**src/rtl/card_dealer_pkg.sv**
```systemverilog
// Shared constants and types for the card dealer.
// Defines the result codes, the request opcodes and the handshake FSM states.
// The top level and the test environment both import this package.
package card_pkg;

  // Result codes reported with each ack pulse
  localparam logic [1:0] ERR_OK     = 2'd0;
  localparam logic [1:0] ERR_SEL    = 2'd1;
  localparam logic [1:0] ERR_TAKEN  = 2'd2;
  localparam logic [1:0] ERR_PLAYER = 2'd3;

  // Request opcodes
  localparam logic OP_DEAL   = 1'b0;
  localparam logic OP_RETURN = 1'b1;

  // Handshake FSM: accept a request in IDLE, pulse the ack in ACK
  typedef enum logic {
    ST_IDLE = 1'b0,
    ST_ACK  = 1'b1
  } state_t;

endpackage

```
**src/rtl/card_dealer_onehot_encoder.sv**
```systemverilog
// One-hot to binary encoder built as an OR tree, with a one-hot validity flag.
// Purely combinational: zero latency.
// No flow control; the output follows the input directly.
module onehot_encoder #(
  parameter int N = 16,
  parameter int W = (N > 1) ? $clog2(N) : 1
) (
  input  logic [N-1:0] vec,
  output logic [W-1:0] idx,
  output logic         onehot_ok
);

  localparam logic [N-1:0] ONE = N'(1);

  // Index bit b is the OR of every input bit whose position has bit b set
  always_comb begin
    idx = '0;
    for (int k = 0; k < N; k++) begin
      for (int b = 0; b < W; b++) begin
        if (k[b]) idx[b] = idx[b] | vec[k];
      end
    end
  end

  // Exactly one bit set: nonzero, and clearing the lowest set bit leaves nothing
  always_comb begin
    onehot_ok = (vec != '0) && ((vec & (vec - ONE)) == '0);
  end

endmodule

```
**src/rtl/card_dealer.sv**
```systemverilog
// Deals cards from a shared deck to per-player single-card hands and takes them back.
// Latency: a request accepted on one edge is acknowledged in the following cycle.
// Backpressure: req_ready drops for the ack cycle, so at most one request every 2 cycles.
module card_dealer
  import card_pkg::*;
#(
  parameter int N_CARDS   = 9,
  parameter int N_PLAYERS = 2,
  parameter int TURN_MODE = 1,
  parameter int IDX_W     = $clog2(N_CARDS),
  parameter int PL_W      = (N_PLAYERS > 1) ? $clog2(N_PLAYERS) : 1
) (
  input  logic                       clk,
  input  logic                       reset,
  input  logic                       req_valid,
  output logic                       req_ready,
  input  logic                       req_op,
  input  logic [PL_W-1:0]            req_player,
  input  logic [N_CARDS-1:0]         req_sel,
  output logic                       ack_valid,
  output logic [1:0]                 ack_err,
  output logic [N_PLAYERS*IDX_W-1:0] hand_idx,
  output logic [N_PLAYERS-1:0]       hand_valid,
  output logic [N_CARDS-1:0]         deck_avail,
  output logic [PL_W-1:0]            turn,
  output logic                       deck_empty
);

  state_t           state;
  state_t           state_nxt;
  logic             accept;
  logic [1:0]       err;
  logic [1:0]       err_q;
  logic             player_ok;
  logic             held;
  logic             bad_player;
  logic [IDX_W-1:0] sel_idx;
  logic             sel_ok;
  logic [IDX_W-1:0] ret_idx;

  onehot_encoder #(
    .N (N_CARDS),
    .W (IDX_W)
  ) u_enc (
    .vec       (req_sel),
    .idx       (sel_idx),
    .onehot_ok (sel_ok)
  );

  // FSM state register
  always_ff @(posedge clk or posedge reset) begin
    if (reset) state <= ST_IDLE;
    else       state <= state_nxt;
  end

  // FSM next state and handshake outputs; ack lasts exactly one cycle
  always_comb begin
    state_nxt = state;
    req_ready = 1'b0;
    ack_valid = 1'b0;
    accept    = 1'b0;
    case (state)
      ST_IDLE: begin
        req_ready = 1'b1;
        accept    = req_valid;
        if (req_valid) state_nxt = ST_ACK;
      end
      ST_ACK: begin
        ack_valid = 1'b1;
        state_nxt = ST_IDLE;
      end
      default: state_nxt = ST_IDLE;
    endcase
  end

  // Request legality check; player problems outrank select problems, which outrank a taken card
  always_comb begin
    player_ok  = int'(req_player) < N_PLAYERS;
    held       = player_ok ? hand_valid[req_player] : 1'b0;
    ret_idx    = hand_idx[int'(req_player)*IDX_W +: IDX_W];
    bad_player = !player_ok
              || (req_op == OP_DEAL && TURN_MODE != 0 && req_player != turn)
              || (req_op == OP_DEAL && held)
              || (req_op == OP_RETURN && !held);
    err = ERR_OK;
    if (bad_player)                                   err = ERR_PLAYER;
    else if (req_op == OP_DEAL && !sel_ok)            err = ERR_SEL;
    else if (req_op == OP_DEAL && (deck_avail & req_sel) == '0) err = ERR_TAKEN;
  end

  // Game state: commit only on an accepted, error-free request
  always_ff @(posedge clk or posedge reset) begin
    if (reset) begin
      deck_avail <= '1;
      hand_valid <= '0;
      hand_idx   <= '0;
      turn       <= '0;
      err_q      <= ERR_OK;
    end else if (accept) begin
      err_q <= err;
      if (err == ERR_OK) begin
        if (req_op == OP_DEAL) begin
          hand_idx[int'(req_player)*IDX_W +: IDX_W] <= sel_idx;
          hand_valid[req_player] <= 1'b1;
          deck_avail <= deck_avail & ~req_sel;
          turn <= (turn == PL_W'(N_PLAYERS - 1)) ? '0 : turn + PL_W'(1);
        end else begin
          deck_avail[ret_idx]    <= 1'b1;
          hand_valid[req_player] <= 1'b0;
        end
      end
    end
  end

  // Status outputs
  always_comb begin
    ack_err    = err_q;
    deck_empty = ~|deck_avail;
  end

endmodule
```
**config.mk**
```make
export PLATFORM = ihp-sg13g2
export DESIGN_NAME = card_dealer
export DESIGN_NICKNAME = d
export VERILOG_FILES = /design/src/rtl/card_dealer_pkg.sv /design/src/rtl/card_dealer_onehot_encoder.sv /design/src/rtl/card_dealer.sv
export SDC_FILE = /design/constraint.sdc
export NUM_CORES = 1
export LEC_CHECK = 0
export ABC_AREA = 1
export BUFFER_PORTS_ARGS = -buffer_cell sg13g2_buf_1
export CORE_UTILIZATION = 49
export DETAILED_ROUTE_END_ITERATION = 7
export PLACE_DENSITY = 0.77
export SYNTH_ARGS = -nofsm -noshare
export SYNTH_HDL_FRONTEND = slang
export SYNTH_HIERARCHICAL = 1
export SYNTH_SLANG_ARGS = --single-unit
```
**constraint.sdc**
```tcl
create_clock -name clk -period 1 [get_ports clk]
set_input_delay 0 -clock clk [delete_from_list [all_inputs] [get_ports clk]]
set_output_delay 0 -clock clk [all_outputs]
set_load 0.03 [all_outputs]
```
==> results.yml, run 1 <==
routing:
  viasPerCell: 5.72
  drc_errors: 0
  drtIter0Drc: 208
  wl_per_cell_um: 21.7
  drt_pass1_iterations: 4
  ant_nets: 0
  finalWirelength_um: 7780
  num_vias: 2049
cells_and_area:
  drive_gt1_share_pct: 21.8
  stdcell_area_um2: 4130
  nets: 371
  final_core_util_pct: 77.8
  num-fill-cells: 243
  n_antenna_cell: 0
  regArea_um2: 1130
  multi_input_area_um2: 1460
  area_growth_pct: 53.0
yosys:
  ys_seq_elements: 23
  synth_top_area_cell: "dfrbpq_1"
  synthTopCellsByCount: "66 x nand2_1, 23 x dfrbpq_1, 22 x inv_1, 16 x o21ai_1, 13 x a21oi_1"
  synth_cell_types: 24
  yosysMostFrequentCell: "nand2_1"
  synth_area_per_cell_um2: 12.8
  yosys.area.top_type_share_pct: 41.7
  yosysSeqAreaShare_pct: 41.7
  netlist_area_um2: 2700
  syn_inst: 211
  ys_warn_count: 4
  syn_nets: 225
  ys.flop_type: "dfrbpq_1"
  synth_area_leaders: "dfrbpq_1 42%, nand2_1 18%, o21ai_1 5.4%"
run:
  max-cap-violations: 0
worst_setup_path:
  cp.required_ns: 1.05
  reg2reg_from: "hand_valid[0]$_DFFE_PP0P_"
  end_kind: "flip-flop"
  reg2regPathDepth: 9
  reg2reg_slack_ns: -0.14
  worstSetupPathType: "input port to flip-flop"
  cp.arrival_ns: 1.26
  crit_start: "req_sel[7]"
  cp_max_fo: 5
  r2r_end: "deck_avail[2]$_DFFE_PP1P_"
  start_kind: "input port"
global_route:
  track_usage_pct: 8.41
  grt_overflow: 0
  grtUsagemetal3_pct: 11.3
  grt_pass1_vias: 1835
  grt_pass1_wl_um: 11500
  grt_max_degree: 9
  gr-usage-metal4_pct: 0.444
  gr-usage-metal2_pct: 23.6
  antenna_found_initial: 0
  grt_busiest_layer: "Metal2"
min_path:
  hold_start: "req_valid"
  holdPathStages: 4
  min_to: "ack_err[0]$_DFFE_PP0P_"
  hold_class: "input port to flip-flop"
sta:
  slew_violations: 0
  finalSetupViolations: 21
  finalHoldViolations: 0
  tns_ns: -3.02
  min_period_over_period_pct: 120
  drv_fanout: 0
  max_slew_margin_pct: 90.9
  period_minus_slack_ns: 1.20
  worst_pin_slew_ns: 0.228
  fmax_mhz: 832
  rsz0062_at_grt: "true"
  setup_ws_ns: -0.202
  fin_skew_ns: 0.0127
floorplanning:
  ios: 39
  core_area_um2: 5310
  num_rows: 19
  die_y_um: 109
  die_width_um: 109
  initial_core_util_pct: 50.9
  nWellTaps: 0
  dieArea_um2: 11900
clocking:
  cts_root_buf: "buf_4"
  clock_sinks: 23
  clk_latency_ns: 0.20
  clock_path_buffers: 2
  cts_tree: "done"
  htree_levels: 2
  cts_hold_buf: 0
  cts_made_buffers: 5
  clk_pin_slew_ns: 0.05
pwr:
  total_power_mw: 1.93
  p_leak_nw: 100
  powerDensity_nw_per_um2: 467
  peakVddDrop_v: 0.00575
placement:
  hpwlAfterDp_um: 5300
  place_congestion: 0.507
  postPlaceCellArea_um2: 3570
  dpl_worst_slack_ns: -0.298
  io_buffers: 38
status:
  violations: "setup timing"
  status: "finished, violations left"
[how the worst max path moves through the flow]
stage | depth (start not counted) | end | slack [ns]
2_1_floorplan | 14 | deck_avail[2]$_DFFE_PP1P_ | -0.07
3_3_place_gp | 16 | deck_avail[0]$_DFFE_PP1P_ | -0.26
3_5_place_dp | 15 | deck_avail[4]$_DFFE_PP1P_ | -0.30
4_1_cts | 8 | deck_avail[4]$_DFFE_PP1P_ | -0.06
5_1_grt | 16 | deck_avail[2]$_DFFE_PP1P_ | -0.28
6_report | 14 | deck_avail[2]$_DFFE_PP1P_ | -0.20
[per-layer routing]
layer | vias up | wire (µm)
Metal1 | 996 | -
Metal2 | 914 | 4060
Metal3 | 137 | 2800
Metal4 | 2 | 912
Metal5 | - | 15
[state kept, by name, summed over array words and instances, names as in the netlist]
name / flops
deck_avail: 9
hand_idx: 8
ack_err: 2
hand_valid: 2
state: 1
turn: 1
[logic make-up after synthesis]
kind of cell	count (synthesis)	share of synthesized area (%)
DFF	23	41.7
and+or+nand+nor	124	38.2
xor gates and xnor gates	1	0.538
buffers and inverters	31	8.33
AOI/OAI and AO/OA	32	11.2
[power by group]
group          switching (mW)  internal [mW]  total (mW)
Clock                   0.212          0.210       0.422
Combinational           0.140          0.108       0.249
Sequential            0.00606           1.25        1.26
Total                   0.358           1.57        1.93
[layout by cell type, fill, tap and decap left out]
cell      netlist  final
inv_8           1      1
xnor2_1         1      1
inv_1          22     20
buf_2           3     13
nor2b_1        10      8
buf_4           1      8
nand2_1        66     48
buf_16          0      1
buf_8           1      9
nor2_1         12      7
a21o_1          3      3
dfrbpq_2        0      2
buf_1           1    121
nor3_2          1      2
and3_1          1      1
a21oi_2         0      3
a21oi_1        13     10
nor2b_2         0      2
nor3_1          3      2
nor4_1          1      1
nand3_1        11     11
inv_4           0      1
nand3b_1        1      1
nor2_2          4      9
dfrbpq_1       23     21
nand4_1         9      9
nand2_2         5     23
o21ai_1        16     16
inv_2           2      4
[what timing repair did]
action,4_1_cts,5_1_grt
endpoints found under the setup margin,20,23
hold endpoints to repair,0,0
pin swaps,22,17
setup buffers,28,8
resized for setup,16,36
[metrics by stage]
| step | cells | hold WS (ns) |
|---|---|---|
| detailed placement | 321 | 0.253 |
| global route | 358 | 0.0632 |
| global placement | 321 | 0.247 |
| finish | 358 | 0.0626 |
| floorplan | 211 | 0.124 |
| CTS | 357 | 0.0552 |
[critical path: stages]
cell and delay, ns:
buf_8 0.06, nor2_2 0.07, nand3_1 0.14, buf_1 0.12, nor3_2 0.08, nor2_2 0.05, nor2_2 0.06, inv_2 0.04
nand2_1 0.06, nand2_2 0.06, nor2_2 0.12, nand2_2 0.15, buf_8 0.12, o21ai_1 0.12
[layout make-up]
class | count | share of cell area [%]
clock buffers | 7 | 2.11
clock inverters | 1 | 0.132
repair buffers | 145 | 31.1
flip-flops and latches | 23 | 27.4
multi-input cells | 157 | 35.4
inverters | 25 | 3.91
(Power assumes the default switching activity.)
==> run 2, diff against run 1 <==
--- a/config.mk
+++ b/config.mk
@@ -7,9 +7,9 @@
 export LEC_CHECK = 0
 export ABC_AREA = 1
 export BUFFER_PORTS_ARGS = -buffer_cell sg13g2_buf_1
-export CORE_UTILIZATION = 49
+export CORE_UTILIZATION = 55
 export DETAILED_ROUTE_END_ITERATION = 7
-export PLACE_DENSITY = 0.77
+export PLACE_DENSITY = 0.82
 export SYNTH_ARGS = -nofsm -noshare
 export SYNTH_HDL_FRONTEND = slang
 export SYNTH_HIERARCHICAL = 1
==> constraint.sdc (replaced) <==
create_clock -name clk -period 1.41 [get_ports clk]
set_input_delay 0 -clock clk [delete_from_list [all_inputs] [get_ports clk]]
set_output_delay 0 -clock clk [all_outputs]
set_load 0.03 [all_outputs]
==> results.yml, run 2 (synthesized netlist as in run 1, its figures left out) <==
pwr:
  peakVddDrop_v: 0.00375
  power.internal_mw: 1.06
  total_power_mw: 1.27
  p_leak_nw: 111
  comb_power_share_pct: 8.9
  p_seq_share_pct: 70.2
  powerDensity_nw_per_um2: 402
  switchingPower_mw: 0.213
  pwr-share-clk_pct: 20.9
  switching_share_pct: 16.8
worst_setup_path:
  cp.required_ns: 1.48
  path_buf_inv: 4
  slowest_delay_ns: 0.16
  slowest_stage: "nand3_1"
  cp_cell_sequence: "buf_1 > nor2_2 > nand3_1 > nor3_2 > nor2_1 > nor2_1 > inv_1 > a21oi_1 > nand2_1 > nor2_1 > nand2_2 > buf_4 > nand3_1 > buf_4 > nand2_1 > nand2_1"
  reg2reg_slack_ns: 0.24
  cp_max_fo: 8
  cp.arrival_ns: 1.31
  start_kind: "input port"
  r2r_end: "hand_idx[0]$_DFFE_PP0P_"
  reg2reg_from: "deck_avail[0]$_DFFE_PP1P_"
  cp_top_family: "simple AND/OR/NAND/NOR gates"
  end_kind: "flip-flop"
  worstSetupPathType: "input port to flip-flop"
  reg2regPathDepth: 10
sta:
  slew_violations: 0
  tns_ns: 0
  min_period_over_period_pct: 87.7
  rsz0062_at_grt: "false"
  worst_pin_slew_ns: 0.268
  period_minus_slack_ns: 1.24
  drv_fanout: 0
  finalHoldViolations: 0
  fin_skew_ns: 0.00475
  max_slew_margin_pct: 89.3
  fmax_mhz: 809
  setup_ws_ns: 0.173
  finalSetupViolations: 0
  worst_hold_slack_ns: 0.0612
global_route:
  gr-usage-metal4_pct: 0
  grt_pass1_wl_um: 8850
  grt_busiest_layer: "Metal2"
  grt_overflow: 0
  antenna_found_initial: 0
  grt_max_degree: 9
  track_usage_pct: 7.33
  gr-usage-metal2_pct: 19.4
  grtUsagemetal3_pct: 11.0
  grt_pass1_vias: 1457
cells_and_area:
  most-common-layout-cells: "66 x nand2_1, 53 x buf_1, 23 x inv_1, 23 x dfrbpq_1, 16 x o21ai_1"
  final_core_util_pct: 66.7
  final_cells: 268
  nets: 283
  largest_register_ffs: 9
  largest_registers: "deck_avail x9, hand_idx x8"
  num-fill-cells: 256
  regMostFlops: "deck_avail"
  layout_commonest_cell: "nand2_1"
  drive_gt1_share_pct: 7.84
  stdcell_area_um2: 3160
  n_antenna_cell: 0
  area_growth_pct: 17.0
floorplanning:
  core_area_um2: 4740
  num_rows: 18
  die_y_um: 105
  die_width_um: 105
  nWellTaps: 0
  dieArea_um2: 11000
  initial_core_util_pct: 57.0
  ios: 39
placement:
  dpl_worst_slack_ns: -0.00871
  postPlaceCellArea_um2: 3050
  place_congestion: 0.502
  dp.cells: 260
  hpwlAfterDp_um: 4540
  io_buffers: 38
clocking:
  cts_made_buffers: 5
  clk_latency_ns: 0.19
  cts_tree: "done"
  clock_path_buffers: 2
  clock_sinks: 23
  clk_pin_slew_ns: 0.04
  htree_levels: 2
  cts_root_buf: "buf_4"
min_path:
  holdPathStages: 3
  hold_class: "input port to flip-flop"
  hold_start: "req_sel[8]"
  min_to: "hand_idx[7]$_DFFE_PP0P_"
routing:
  drt_pass1_iterations: 4
  viasPerCell: 5.79
  finalWirelength_um: 5590
  wl_per_cell_um: 20.9
  drtIter0Drc: 122
  drc_errors: 0
  ant_nets: 0
  num_vias: 1551
status:
  status: "completed"
run:
  max-cap-violations: 0
-- run 2: cell count changes in the layout (fill, tap and decap cells not counted), moves of 5 or more --
cell	delta
nor2_1	+5
buf_2	-13
buf_8	-8
nand2_2	-18
buf_1	-68
nor2_2	-5
nand2_1	+18
-- run 2: worst max path at each step --
stage | startpoint | endpoint | slack, ns | cells past startpoint
detailed placement | req_sel[6] | hand_idx[2]$_DFFE_PP0P_ | -0.009 | 16
finish | req_sel[6] | hand_idx[0]$_DFFE_PP0P_ | 0.17 | 16
global route | req_sel[6] | hand_idx[3]$_DFFE_PP0P_ | 0.04 | 16
global placement | req_sel[6] | hand_idx[2]$_DFFE_PP0P_ | 0.02 | 16
floorplan | req_sel[6] | deck_avail[2]$_DFFE_PP1P_ | 0.29 | 14
CTS | req_sel[6] | hand_idx[2]$_DFFE_PP0P_ | 0.20 | 16
-- run 2: power groups by stage --
stage | clock (mW) | combinational, mW | sequential [mW]
after floorplan | 0 | 0.0639 | 0.910
after global placement | 0 | 0.109 | 0.903
after detailed placement | 0 | 0.110 | 0.903
after CTS | 0.277 | 0.112 | 0.892
after global routing | 0.303 | 0.125 | 0.892
final | 0.266 | 0.113 | 0.892
-- run 2: timing repair --
item,4_1_cts,5_1_grt
hold buffers,1,0
resized for setup,0,0
setup buffers,0,1
endpoints found under the hold margin,1,0
endpoints found under the setup margin,0,1
-- run 2: area by class of cell --
cell class	count	area, µm²	share of cell area [%]
clock inverter	1	5.44	0.172
clock buffer	5	72.6	2.30
inverter	25	152	4.82
sequential	23	1130	35.7
multi-input combinational	157	1350	42.7
timing repair buffer	57	454	14.4
-- run 2: worst reg2reg max path: stages, from the launching register on --
cell	delay, ns
dfrbpq_1	0.21
inv_1	0.07
nand2_1	0.05
nand2_1	0.05
nor3_1	0.18
nand2_2	0.11
buf_4	0.11
nand3_1	0.06
buf_4	0.12
nand2_1	0.05
nand2_1	0.03
-- run 2: layer usage --
metal / up-vias / wire length, µm
Metal1: 818 / -
Metal2: 678 / 3020
Metal3: 55 / 2300
Metal4: 0 / 267
Metal5: - / 0
==> run 3, diff against run 2 <==
--- a/config.mk
+++ b/config.mk
@@ -9,7 +9,7 @@
 export BUFFER_PORTS_ARGS = -buffer_cell sg13g2_buf_1
 export CORE_UTILIZATION = 55
 export DETAILED_ROUTE_END_ITERATION = 7
-export PLACE_DENSITY = 0.82
+export PLACE_DENSITY = 0.9
 export SYNTH_ARGS = -nofsm -noshare
 export SYNTH_HDL_FRONTEND = slang
 export SYNTH_HIERARCHICAL = 1
==> results.yml, run 3 (synthesized netlist as in run 1, its figures left out) <==
clocking:
  clk_latency_ns: 0.19
  clk_pin_slew_ns: 0.04
  htree_levels: 2
  cts_made_buffers: 5
  post-cts-setup-buffer-count: 0
  cts_tree: "done"
  cts_root_buf: "buf_4"
  clock_sinks: 23
  clock_path_buffers: 2
routing:
  drc_errors: 0
  viasPerCell: 5.57
  drtIter0Drc: 124
  drt_pass1_iterations: 4
  finalWirelength_um: 5400
  ant_nets: 0
  num_vias: 1486
  wl_per_cell_um: 20.2
floorplanning:
  dieArea_um2: 11000
  core_area_um2: 4740
  num_rows: 18
  die_width_um: 105
  die_y_um: 105
  initial_core_util_pct: 57.0
  nWellTaps: 0
  ios: 39
worst_setup_path:
  cp_max_fo: 8
  start_kind: "input port"
  end_kind: "flip-flop"
  cp.arrival_ns: 1.29
  cp.required_ns: 1.48
  reg2reg_slack_ns: 0.26
  worstSetupPathType: "input port to flip-flop"
run:
  max-cap-violations: 0
placement:
  dp.cells: 260
  hpwlAfterDp_um: 4660
  place_congestion: 0.503
  io_buffers: 38
cells_and_area:
  largest_register_ffs: 9
  drive_gt1_share_pct: 8.24
  most-common-layout-cells: "66 x nand2_1, 52 x buf_1, 23 x inv_1, 23 x dfrbpq_1, 16 x o21ai_1"
  n_antenna_cell: 0
  final_cells: 267
  layout_commonest_cell: "nand2_1"
  area_growth_pct: 16.5
  largest_registers: "deck_avail x9, hand_idx x8"
  nets: 282
  regMostFlops: "deck_avail"
sta:
  min_period_over_period_pct: 86.3
  drv_fanout: 0
  worst_pin_slew_ns: 0.287
  finalSetupViolations: 0
  max_slew_margin_pct: 88.6
  period_minus_slack_ns: 1.22
  tns_ns: 0
  slew_violations: 0
  rsz0062_at_grt: "false"
  fmax_mhz: 821
  fin_skew_ns: 0.00631
  finalHoldViolations: 0
pwr:
  p_leak_nw: 108
  peakVddDrop_v: 0.00619
  powerDensity_nw_per_um2: 403
status:
  status: "completed"
global_route:
  grt_overflow: 0
  antenna_found_initial: 0
  track_usage_pct: 7.16
  grt_pass1_wl_um: 8770
  grt_max_degree: 9
  grt_pass1_vias: 1441
min_path:
  hold_class: "input port to flip-flop"
run 3: cell type report:
class	instances	area [µm²]
multi-input cells	157	1350
clock inverters	1	5.44
flip-flops and latches	23	1130
inverters	25	152
clock buffers	5	72.6
fillers	273	1590
repair buffers	56	435
run 3: worst max-delay path: stages:
cell	delay, ns
buf_1	0.09
nor2_2	0.12
nand2_2	0.09
nand2_1	0.04
nor2b_1	0.10
nand2_1	0.06
nor2_1	0.06
inv_1	0.04
a21oi_1	0.08
nand2_1	0.07
nor2_2	0.08
nand2_2	0.08
buf_2	0.13
nand3_1	0.11
nand2_1	0.08
nand2_1	0.04
run 3: per-stage QoR:
stage	instance area, µm²	power [mW]	hold slack, ns	setup WS [ns]	utilization [%]
2_1_floorplan	2700	0.974	0.124	0.289	-
3_3_place_gp	3050	1.01	0.196	0.0819	64.3
3_5_place_dp	3050	1.01	0.194	0.00785	64.3
4_1_cts	3120	1.27	0.00309	0.167	66.0
5_1_grt	3140	1.31	0.0813	0.0348	66.4
6_report	3140	1.27	0.0824	0.193	66.4
run 3: routing by layer:
metal	part of all wire, %	vias up	track usage [%]	wire length, µm
Metal5	0	-	0	0
Metal3	41	37	10.6	2230
Metal1	-	817	-	-
Metal4	4.3	0	0.313	231
Metal2	54	632	18.9	2940
run 3: power breakdown:
part / internal, mW / total, mW / switching, mW
sequential: 0.887 / 0.892 / 0.00474
clock: 0.133 / 0.262 / 0.129
combinational: 0.0379 / 0.114 / 0.0757
total: 1.06 / 1.27 / 0.210
run 3: path summary, 6_finish.rpt:
| kind | from | end | cells after the start |
|---|---|---|---|
| max | req_sel[2] | hand_idx[5]$_DFFE_PP0P_ | 16 |
| min | req_sel[8] | hand_idx[7]$_DFFE_PP0P_ | 3 |
| max reg2reg | deck_avail[0]$_DFFE_PP1P_ | hand_idx[5]$_DFFE_PP0P_ | 9 |
| min reg2reg | ack_err[0]$_DFFE_PP0P_ | ack_err[0]$_DFFE_PP0P_ | 2 |
| max in group asynchronous | reset | deck_avail[6]$_DFFE_PP1P_ | 3 |
| min in group asynchronous | reset | deck_avail[7]$_DFFE_PP1P_ | 2 |
run 3: timing repair:
| action | 4_1_cts | 5_1_grt |
|---|---|---|
| hold buffers | 0 | 1 |
| resized for setup | 0 | 1 |
| endpoints found under the hold margin | 0 | 1 |
| endpoints found under the setup margin | 0 | 1 |
